[src/rtl/head_flit_extractor.sv]
// Registered flit stage that decodes head-flit fields into per-packet sideband
// and tracks head/body/tail framing, flagging framing violations.
module head_flit_extractor #(
    parameter int unsigned DATA_WIDTH  = 32,
    parameter int unsigned TYPE_WIDTH  = 2,
    parameter int unsigned DEST_LSB    = 0,
    parameter int unsigned DEST_WIDTH  = 4,
    parameter int unsigned SRC_LSB     = 4,
    parameter int unsigned SRC_WIDTH   = 4,
    parameter int unsigned COUNT_WIDTH = 8
) (
    input  logic                   clk,
    input  logic                   rst_n,
    input  logic [DATA_WIDTH-1:0]  flit_in,
    input  logic [TYPE_WIDTH-1:0]  flitType_in,
    input  logic                   valid_in,
    output logic                   ready_in,
    output logic [DATA_WIDTH-1:0]  flit_out,
    output logic [TYPE_WIDTH-1:0]  flitType_out,
    output logic                   valid_out,
    input  logic                   ready_out,
    output logic [DEST_WIDTH-1:0]  headDest,
    output logic [SRC_WIDTH-1:0]   headSrc,
    output logic                   headValid,
    output logic [COUNT_WIDTH-1:0] flitCount,
    output logic                   packetDone,
    output logic                   protocolError,
    input  logic                   errorClear
);

    localparam logic [TYPE_WIDTH-1:0] TypeIdle = TYPE_WIDTH'(0);
    localparam logic [TYPE_WIDTH-1:0] TypeHead = TYPE_WIDTH'(1);
    localparam logic [TYPE_WIDTH-1:0] TypeBody = TYPE_WIDTH'(2);
    localparam logic [TYPE_WIDTH-1:0] TypeTail = TYPE_WIDTH'(3);

    typedef enum logic [0:0] {StIdle, StInPacket} state_e;

    state_e                 stateQ, stateD;
    logic                   accept, forward, newError;
    logic                   validD, doneD, errorD;
    logic [DEST_WIDTH-1:0]  destD;
    logic [SRC_WIDTH-1:0]   srcD;
    logic [COUNT_WIDTH-1:0] countD, countInc;

    assign ready_in  = !valid_out || ready_out;
    assign accept    = valid_in && ready_in;
    assign forward   = accept && (flitType_in != TypeIdle);
    assign headValid = (stateQ == StInPacket);
    assign countInc  = (flitCount == '1) ? flitCount : flitCount + COUNT_WIDTH'(1);

    always_comb begin
        stateD   = stateQ;
        destD    = headDest;
        srcD     = headSrc;
        countD   = flitCount;
        doneD    = 1'b0;
        newError = 1'b0;
        validD   = forward ? 1'b1 : (ready_out ? 1'b0 : valid_out);
        if (accept) begin
            unique case (flitType_in)
                TypeHead: begin
                    // A head inside an open packet is an error but restarts the packet.
                    newError = (stateQ == StInPacket);
                    destD    = flit_in[DEST_LSB +: DEST_WIDTH];
                    srcD     = flit_in[SRC_LSB +: SRC_WIDTH];
                    countD   = COUNT_WIDTH'(1);
                    stateD   = StInPacket;
                end
                TypeBody: begin
                    if (stateQ == StInPacket) countD = countInc;
                    else newError = 1'b1;
                end
                TypeTail: begin
                    if (stateQ == StInPacket) begin
                        countD = countInc;
                        doneD  = 1'b1;
                        stateD = StIdle;
                    end else begin
                        newError = 1'b1;
                    end
                end
                default: ;
            endcase
        end
        // A new error takes priority over a simultaneous clear.
        errorD = newError || (protocolError && !errorClear);
    end

    always_ff @(posedge clk or negedge rst_n) begin
        if (!rst_n) begin
            stateQ        <= StIdle;
            flit_out      <= '0;
            flitType_out  <= '0;
            valid_out     <= 1'b0;
            headDest      <= '0;
            headSrc       <= '0;
            flitCount     <= '0;
            packetDone    <= 1'b0;
            protocolError <= 1'b0;
        end else begin
            stateQ        <= stateD;
            valid_out     <= validD;
            headDest      <= destD;
            headSrc       <= srcD;
            flitCount     <= countD;
            packetDone    <= doneD;
            protocolError <= errorD;
            if (forward) begin
                flit_out     <= flit_in;
                flitType_out <= flitType_in;
            end
        end
    end

endmodule

[config.mk]
export PLATFORM = asap7
export DESIGN_NAME = head_flit_extractor
export DESIGN_NICKNAME = d
export VERILOG_FILES = /design/src/rtl/head_flit_extractor.sv
export SDC_FILE = /design/constraint.sdc
export NUM_CORES = 1
export LEC_CHECK = 0
export BUFFER_PORTS_ARGS = -buffer_cell BUFx2_ASAP7_75t_R
export CAP_MARGIN = 20
export CORE_ASPECT_RATIO = 1.75
export CORE_UTILIZATION = 34
export CORNER = BC
export CTS_CLUSTER_DIAMETER = 15
export DETAILED_ROUTE_END_ITERATION = 7
export PLACE_DENSITY_LB_ADDON = 0.3
export SLEW_MARGIN = 20
export SYNTH_ARGS = -nofsm -noshare
export SYNTH_HDL_FRONTEND = slang
export SYNTH_SLANG_ARGS = --single-unit
export TNS_END_PERCENT = 100
[constraint.sdc]
# times in ps, capacitances in fF
create_clock -name clk -period 660 [get_ports clk]
set_input_delay 66 -clock clk [delete_from_list [all_inputs] [get_ports clk]]
set_output_delay 66 -clock clk [all_outputs]
set_load 0.5 [all_outputs]
# Word-level counts from Yosys, hierarchy flattened
# Index checks and enable logic that the tools add are counted.
dict set report word_totals {
  reg_bits 54
  input_bits 39
  elab_cells 43
}
dict set report classes {
  n_addsub 1
  n_eq_ne 6
  muxes 12
  reduce_logical 15
}
# op count
set ops {}
lappend ops {{2-to-1 mux 8 bit} 2}
lappend ops {{case mux 8 bit (2 select lines)} 1}
lappend ops {{adder 8 x 1 -> 8 bit (second input constant)} 1}
lappend ops {{== test 8 bit (second input constant)} 1}
lappend ops {{nonzero test 2 bit} 4}
lappend ops {{2-to-1 mux 1 bit} 7}
lappend ops {{== test 2 bit (second input constant)} 2}
lappend ops {{case mux 1 bit (2 select lines)} 2}
lappend ops {{AND reduction 2 bit} 2}
lappend ops {{AND reduction 4 bit} 1}
lappend ops {{logical AND 1 bit} 3}
lappend ops {{== test 2 x 1 -> 1 bit (second input constant)} 1}
lappend ops {{logical NOT 1 bit} 2}
lappend ops {{logical OR 1 bit} 2}
lappend ops {{!= test 2 x 1 -> 1 bit (second input constant)} 1}
lappend ops {{!= test 2 bit (second input constant)} 1}
lappend ops {{OR reduction 2 bit} 1}

# Logic depth before layout (Yosys ltp)
# Gate-level depths: netlist (run 1).
dict set report logic_depth {
  word_depth 5
  ltp_mapped 7
  mapped_depth_nobuf 5
}

# Worst setup path after synthesis (run 1)
# OpenSTA, ideal clock, no wires.
dict set report synth_path {
  path_type {input-to-reg}
  start {input port flitType_in[1]}
  end {register flitCount[2]}
  setup_time_ps 14.8
  arrival_ps 208.2
  setup_slack_ps 436.9
  path_stages 7
  path_cell_list {BUFx3 -> INVx1 -> OR5x2 -> OA211x2 -> BUFx6f -> OAI21x1 -> AO32x2}
}
dict set report synth_via {
  elab_chain_len 4
}
# element line
set synth_rtl {}
lappend synth_rtl {{from (decl)} 15} ;# input logic [TYPE_WIDTH-1:0] flitType_in,
lappend synth_rtl {{== test 2 bit} 60} ;# unique case (flitType_in)
lappend synth_rtl {{OR reduction 2 bit (no line)} -}
lappend synth_rtl {{!= test 2 bit (no line) (tied with other cells)} -}
lappend synth_rtl {{AND reduction 4 bit (no line)} -}
lappend synth_rtl {{to (signal assigned)} 105} ;# flitCount <= countD;
lappend synth_rtl {{to (decl)} 25} ;# output logic [COUNT_WIDTH-1:0] flitCount,
# Parallel ways exist; a longest one is shown, timed or not.
# A chain may end at the register's enable or synchronous reset.

# Worst setup path in the final report (run 1)
dict set report layout_path {
  start {register flitCount[0]}
  end {register flitCount[2]}
}
dict set report layout_via {
  elab_chain_len 4
}
# element line
set layout_rtl {}
lappend layout_rtl {{adder 8 x 1 -> 8 bit} 49} ;# assign countInc = (flitCount == '1) ? flitCount : flitCount + COUNT_WIDTH'(1);
lappend layout_rtl {{2-to-1 mux 8 bit} 49}
lappend layout_rtl {{2-to-1 mux 8 bit} {70, 74}}
lappend layout_rtl {{case mux 8 bit (2 select lines)} 60}
# Parallel ways exist; a longest one is shown, timed or not. The select of a mux whose other input is x is not followed.

==> impl_metrics.env, run 1 <==
export IMPL_p_seq_frac=0.448
export IMPL_layout_commonest_cell="BUFx2"
export IMPL_finalCritPeriodShare=0.346
export IMPL_cts_sinks=54
export IMPL_switchingPower_mw=0.0957
export IMPL_status="finished clean"
export IMPL_yosysWarnings=1
export IMPL_h_tree_depth=2
export IMPL_clk_pin_slew_ps=23
export IMPL_ys_seq_area_frac=0.568
export IMPL_core_area_um2=104
export IMPL_p_int_mw=0.217
export IMPL_worst_pin_slew_ps=190
export IMPL_cts_setup_buffers=0
export IMPL_fin_nets=429
export IMPL_hold_violations=0
export IMPL_clock_skew_ps=2.22
export IMPL_drive_gt1_frac=0.394
export IMPL_ys_seq_elements=54
export IMPL_cts_max_path_buffers=2
export IMPL_post_route_min_period_ps=229
export IMPL_comb_power_share=0.309
export IMPL_ys_types=28
export IMPL_finalSetupTns_ps=0
export IMPL_cp_end_kind="flip-flop"
export IMPL_first_pass_iters=2
export IMPL_avgSynthCellArea_um2=0.145
export IMPL_utilization=0.460
export IMPL_cap_viol_max_count=0
export IMPL_slew_violations=0
export IMPL_synth_area_um2=36.1
export IMPL_grt_first_pass_wirelength_mm=1.22
export IMPL_fmax_mhz=4370
export IMPL_async_flop_share=1.00
export IMPL_max_vdd_ir_drop_mv=1.63
export IMPL_cts_resized=0
export IMPL_areaGrowthSynthToFinish_pct=33.1
export IMPL_die_h_um=15.6
export IMPL_ant_nets=0
export IMPL_leakage_nw=21.3
export IMPL_grt_setup_unrepaired="no"
export IMPL_wl_per_cell_um=1.54
export IMPL_startpoint_type="flip-flop"
export IMPL_grt_total_usage=0.0622
export IMPL_fp_dieW_um=9.78
export IMPL_grt_overflow_total=0
export IMPL_holdBufCountCts=0
export IMPL_via_per_inst=5.27
export IMPL_yosys_most_used_dff="DFFASRHQNx1"
export IMPL_grt_start_max_net_pins=55
export IMPL_maxSlewHeadroom=0.406
export IMPL_cts_buffers=5
export IMPL_layout_common_cells="BUFx2, INVx1, DFFASRHQNx1, TIEHIx1, AO21x1"
export IMPL_ios=94
export IMPL_vias=2590
export IMPL_place_congestion=0.514
export IMPL_tritoncts="done"
export IMPL_dieArea_um2=153
export IMPL_synth_cells=249
export IMPL_crit_path_max_fanout=6
export IMPL_hold_path_class="input pin to flip-flop"
export IMPL_worstPathRequired_ps=695
export IMPL_dp_hpwl_um=563
export IMPL_grt_pass1_vias=2735
export IMPL_setup_viol=0
export IMPL_p_sw_frac=0.306
export IMPL_clock_latency_ps=44
export IMPL_numPortBuffers=93
export IMPL_drtIter0Drc=53
export IMPL_wl_um=758
export IMPL_num_rows=50
export IMPL_cts_root_buf="BUFx4"
export IMPL_diodes=0
export IMPL_clock_power_share=0.242
export IMPL_power_density_nw_per_um2=6520
export IMPL_setup_worst_path_class="flip-flop to flip-flop"
export IMPL_drc_errors=0
export IMPL_start_util=0.346
export IMPL_critPathArrivalTime_ps=263
-- path summary, 6_finish.rpt --
check	from	end	slack [ps]	depth (start not counted)
min reg2reg	protocolError	protocolError	40	1
max	flitCount[0]	flitCount[2]	431	5
max reg2reg	flitCount[0]	flitCount[2]	431	5
min	errorClear	protocolError	24	2
min in group asynchronous	rst_n	flit_out[10]	50	1
max in group asynchronous	rst_n	valid_out	566	1
-- critical path, cell delays in order (launching register included) --
cell and delay (ps):
DFFASRHQNx1 55, OR5x1 41, OR5x2 48, OA211x2 42, OAI21x1 8, AO32x2 22
-- routing by layer --
| layer | wire length [µm] | vias to the layer above | track usage |
|---|---|---|---|
| M7 | 0 | - | 0 |
| M6 | 0 | 0 | 0 |
| M4 | 50 | 71 | 0.0202 |
| M5 | 69 | 0 | 0.0380 |
| M3 | 392 | 150 | 0.138 |
| M2 | 245 | 1379 | 0.106 |
| M1 | - | 990 | - |
-- flip-flops by register name, indices dropped and copies added, names as in the netlist --
signal	flops
packetDone	1
headValid	1
headDest	4
flit_out	32
flitCount	8
valid_out	1
protocolError	1
flitType_out	2
headSrc	4
-- layout make-up --
class                   count  area, µm²
clock inverters             1     0.0875
fillers                   586       56.3
well taps                 100       2.92
multi-input cells         126       12.0
inverters                  56       2.46
flip-flops and latches     54       20.5
clock buffers               7      0.919
tie cells                  54       2.36
repair buffers             93       6.78
-- cell families after synthesis --
logic type,synth area share
buffers and inverters,0.0987
XOR/XNOR,0.00445
AO/OA/AOI/OAI,0.162
flip-flops,0.568
AND/OR/NAND/NOR,0.166
other,0.00121
-- synth_stat cells, types with 2 or more instances --
master | instances | area share
OAI21x1 | 6 | 0.019
AO21x1 | 43 | 0.10
BUFx2 | 8 | 0.016
AO32x2 | 2 | 0.0073
INVx1 | 55 | 0.067
AND2x2 | 35 | 0.085
AND2x6 | 2 | 0.0097
OA21x2 | 5 | 0.014
NOR2x1 | 10 | 0.024
OR2x2 | 3 | 0.0073
AND4x2 | 2 | 0.0065
DFFASRHQNx1 | 54 | 0.57
AOI21x1 | 2 | 0.0065
AND3x1 | 5 | 0.012
NAND2x1 | 4 | 0.0097
-- stage by stage --
step / power [mW] / setup slack [ps] / hold slack [ps] / area (µm²) / std cells
4_1_cts: 0.316 / 433 / 22.9 / 48.0 / 491
5_1_grt: 0.325 / 427 / 21.7 / 48.0 / 491
6_report: 0.313 / 431 / 23.9 / 48.0 / 491
3_5_place_dp: 0.241 / 422 / 39.4 / 47.0 / 483
2_1_floorplan: 0.203 / 437 / 37.0 / 38.4 / 302
3_3_place_gp: 0.241 / 422 / 38.5 / 47.0 / 483
-- power groups by stage --
stage | logic, mW | clock network, mW | registers, mW
after floorplan | 0.0611 | 0 | 0.142
after global placement | 0.0971 | 0 | 0.143
after detailed placement | 0.0977 | 0 | 0.144
after CTS | 0.0983 | 0.0775 | 0.141
after global routing | 0.103 | 0.0803 | 0.142
final | 0.0969 | 0.0758 | 0.140
No activity file was read; power rests on OpenSTA's default activity.
==> run 2, diff against run 1 <==
==> constraint.sdc (replaced) <==
# times in ps, capacitances in fF
create_clock -name clk -period 210 [get_ports clk]
set_input_delay 21 -clock clk [delete_from_list [all_inputs] [get_ports clk]]
set_output_delay 21 -clock clk [all_outputs]
set_load 0.5 [all_outputs]
==> impl_metrics.env, run 2 (same netlist as run 1, synthesis figures left out) <==
export IMPL_status="finished clean"
export IMPL_max_vdd_ir_drop_mv=5.68
export IMPL_grt_busiest_layer="M3"
export IMPL_seq_area_um2=20.5
export IMPL_cts_sinks=54
export IMPL_worstReg2RegStart="flitCount[2]"
export IMPL_diodes=0
export IMPL_holdBufCountCts=44
export IMPL_worst_pin_slew_ps=97.1
export IMPL_cts_setup_buffers=0
export IMPL_ios=94
export IMPL_setup_worst_path_class="flip-flop to flip-flop"
export IMPL_grt_total_usage=0.0681
export IMPL_crit_start="flitCount[2]"
export IMPL_layout_common_cells="BUFx2, INVx1, DFFASRHQNx1, TIEHIx1, AO21x1"
export IMPL_multi_input_area_um2=12.0
export IMPL_maxSlewHeadroom=0.696
export IMPL_areaGrowthSynthToFinish_pct=45.0
export IMPL_drtIter0Drc=68
export IMPL_crit_chain="OR5x1, OR5x2, OA211x2, OAI21x1, AO32x2"
export IMPL_leakage_nw=24.3
export IMPL_fin_cells=547
export IMPL_wl_m3_um=433
export IMPL_wl_m2_um=285
export IMPL_cts_root_buf="BUFx4"
export IMPL_worstPathRequired_ps=245
export IMPL_cp_endpoint="flitCount[1]"
export IMPL_ant_nets=0
export IMPL_largestRegisters="flit_out (32), flitCount (8)"
export IMPL_cts_resized=0
export IMPL_crit_path_max_fanout=6
export IMPL_layout_commonest_cell="BUFx2"
export IMPL_cap_viol_max_count=0
export IMPL_first_pass_iters=3
export IMPL_cts_buffers=5
export IMPL_cts_max_path_buffers=2
export IMPL_use_m4=0.0178
export IMPL_fp_dieW_um=9.78
export IMPL_die_h_um=15.6
export IMPL_grt_overflow_total=0
export IMPL_clock_latency_ps=46
export IMPL_finalCritPeriodShare=0.981
export IMPL_num_rows=50
export IMPL_dp_hpwl_um=603
export IMPL_tritoncts="done"
export IMPL_dieArea_um2=153
export IMPL_grtUsagem3=0.152
export IMPL_grt_first_pass_wirelength_mm=1.33
export IMPL_hold_violations=0
export IMPL_wl_m4_um=43
export IMPL_reg2regPathDepth=5
export IMPL_hold_path_class="input pin to flip-flop"
export IMPL_wl_um=814
export IMPL_cp_end_kind="flip-flop"
export IMPL_dpl_cell_count=492
export IMPL_place_congestion=0.524
export IMPL_h_tree_depth=2
export IMPL_largest_reg_flops=32
export IMPL_ff2ff_setup_slack_ps=4
export IMPL_holdWs_ps=1.89
export IMPL_grt_pass1_vias=2830
export IMPL_fmax_mhz=4850
export IMPL_slowest_stage="DFFASRHQNx1"
export IMPL_wl_per_cell_um=1.49
export IMPL_cpPeakStageDelay_ps=48
export IMPL_grt_start_max_net_pins=55
export IMPL_slew_violations=0
export IMPL_r2r_end="flitCount[1]"
export IMPL_startpoint_type="flip-flop"
export IMPL_setup_viol=0
export IMPL_drive_gt1_frac=0.470
export IMPL_numPortBuffers=93
export IMPL_top_register="flit_out"
export IMPL_post_route_min_period_ps=206
export IMPL_critPathArrivalTime_ps=241
export IMPL_drc_errors=0
export IMPL_start_util=0.346
export IMPL_via_per_inst=5.12
export IMPL_fillerInstances=588
export IMPL_vias=2801
export IMPL_core_area_um2=104
export IMPL_power_density_nw_per_um2=19700
export IMPL_clock_skew_ps=3.96
export IMPL_grt_setup_unrepaired="no"
export IMPL_clk_pin_slew_ps=24
export IMPL_global_route_usage_m2=0.132
export IMPL_fin_nets=485
[run 2: worst min-delay path by stage]
stage,startpoint,to,slack [ps],cells after the start
final,flit_in[0],headDest[0],2,3
after global routing,flit_in[6],headSrc[2],0.3,3
after CTS,flit_in[0],headDest[0],0.2,3
after detailed placement,errorClear,protocolError,28,2
after global placement,errorClear,protocolError,27,2
after floorplan,rst_n,flitCount[0],4,0
[run 2: metrics by stage]
| step | total power, mW | instance area (µm²) | setup TNS (ps) | worst slack, ps | utilization |
|---|---|---|---|---|---|
| 6_report | 1.03 | 52.3 | 0 | 3.91 | 0.502 |
| 5_1_grt | 1.07 | 52.3 | 0 | 0.801 | 0.502 |
| 4_1_cts | 1.03 | 52.1 | 0 | 4.65 | 0.500 |
| 3_5_place_dp | 0.771 | 47.8 | 0 | 6.93 | 0.459 |
| 3_3_place_gp | 0.767 | 47.8 | 0 | 10.2 | 0.459 |
| 2_1_floorplan | 0.638 | 38.4 | -29.7 | -9.53 | - |
[run 2: cell type report]
class / instances / share of cell area
tie: 54 / 0.0452
timing repair buffer: 149 / 0.211
tap: 100 / 0.0558
clock inverter: 1 / 0.00139
clock buffer: 7 / 0.0187
multi-input combinational: 126 / 0.229
sequential: 54 / 0.391
inverter: 56 / 0.0471
[run 2: critical path, delay by kind of cell, from the launching register on]
| family | cells | cell delay (ps) |
|---|---|---|
| AO/OA/AOI/OAI | 3 | 68 |
| flip-flops | 1 | 48 |
| AND/OR/NAND/NOR | 2 | 77 |
[run 2: metal layers]
metal  vias to the layer above  share of wire
M1                        1102              -
M2                        1502           0.35
M3                         134           0.53
M4                          63          0.053
M5                           0          0.064
M6                           0              0
M7                           -              0
[run 2: report_power, final]
group	leakage (nW)	switching (mW)	internal (mW)	total, mW
sequential	6.13	0.0333	0.403	0.436
combinational	17.3	0.152	0.191	0.343
clock	0.886	0.124	0.124	0.248
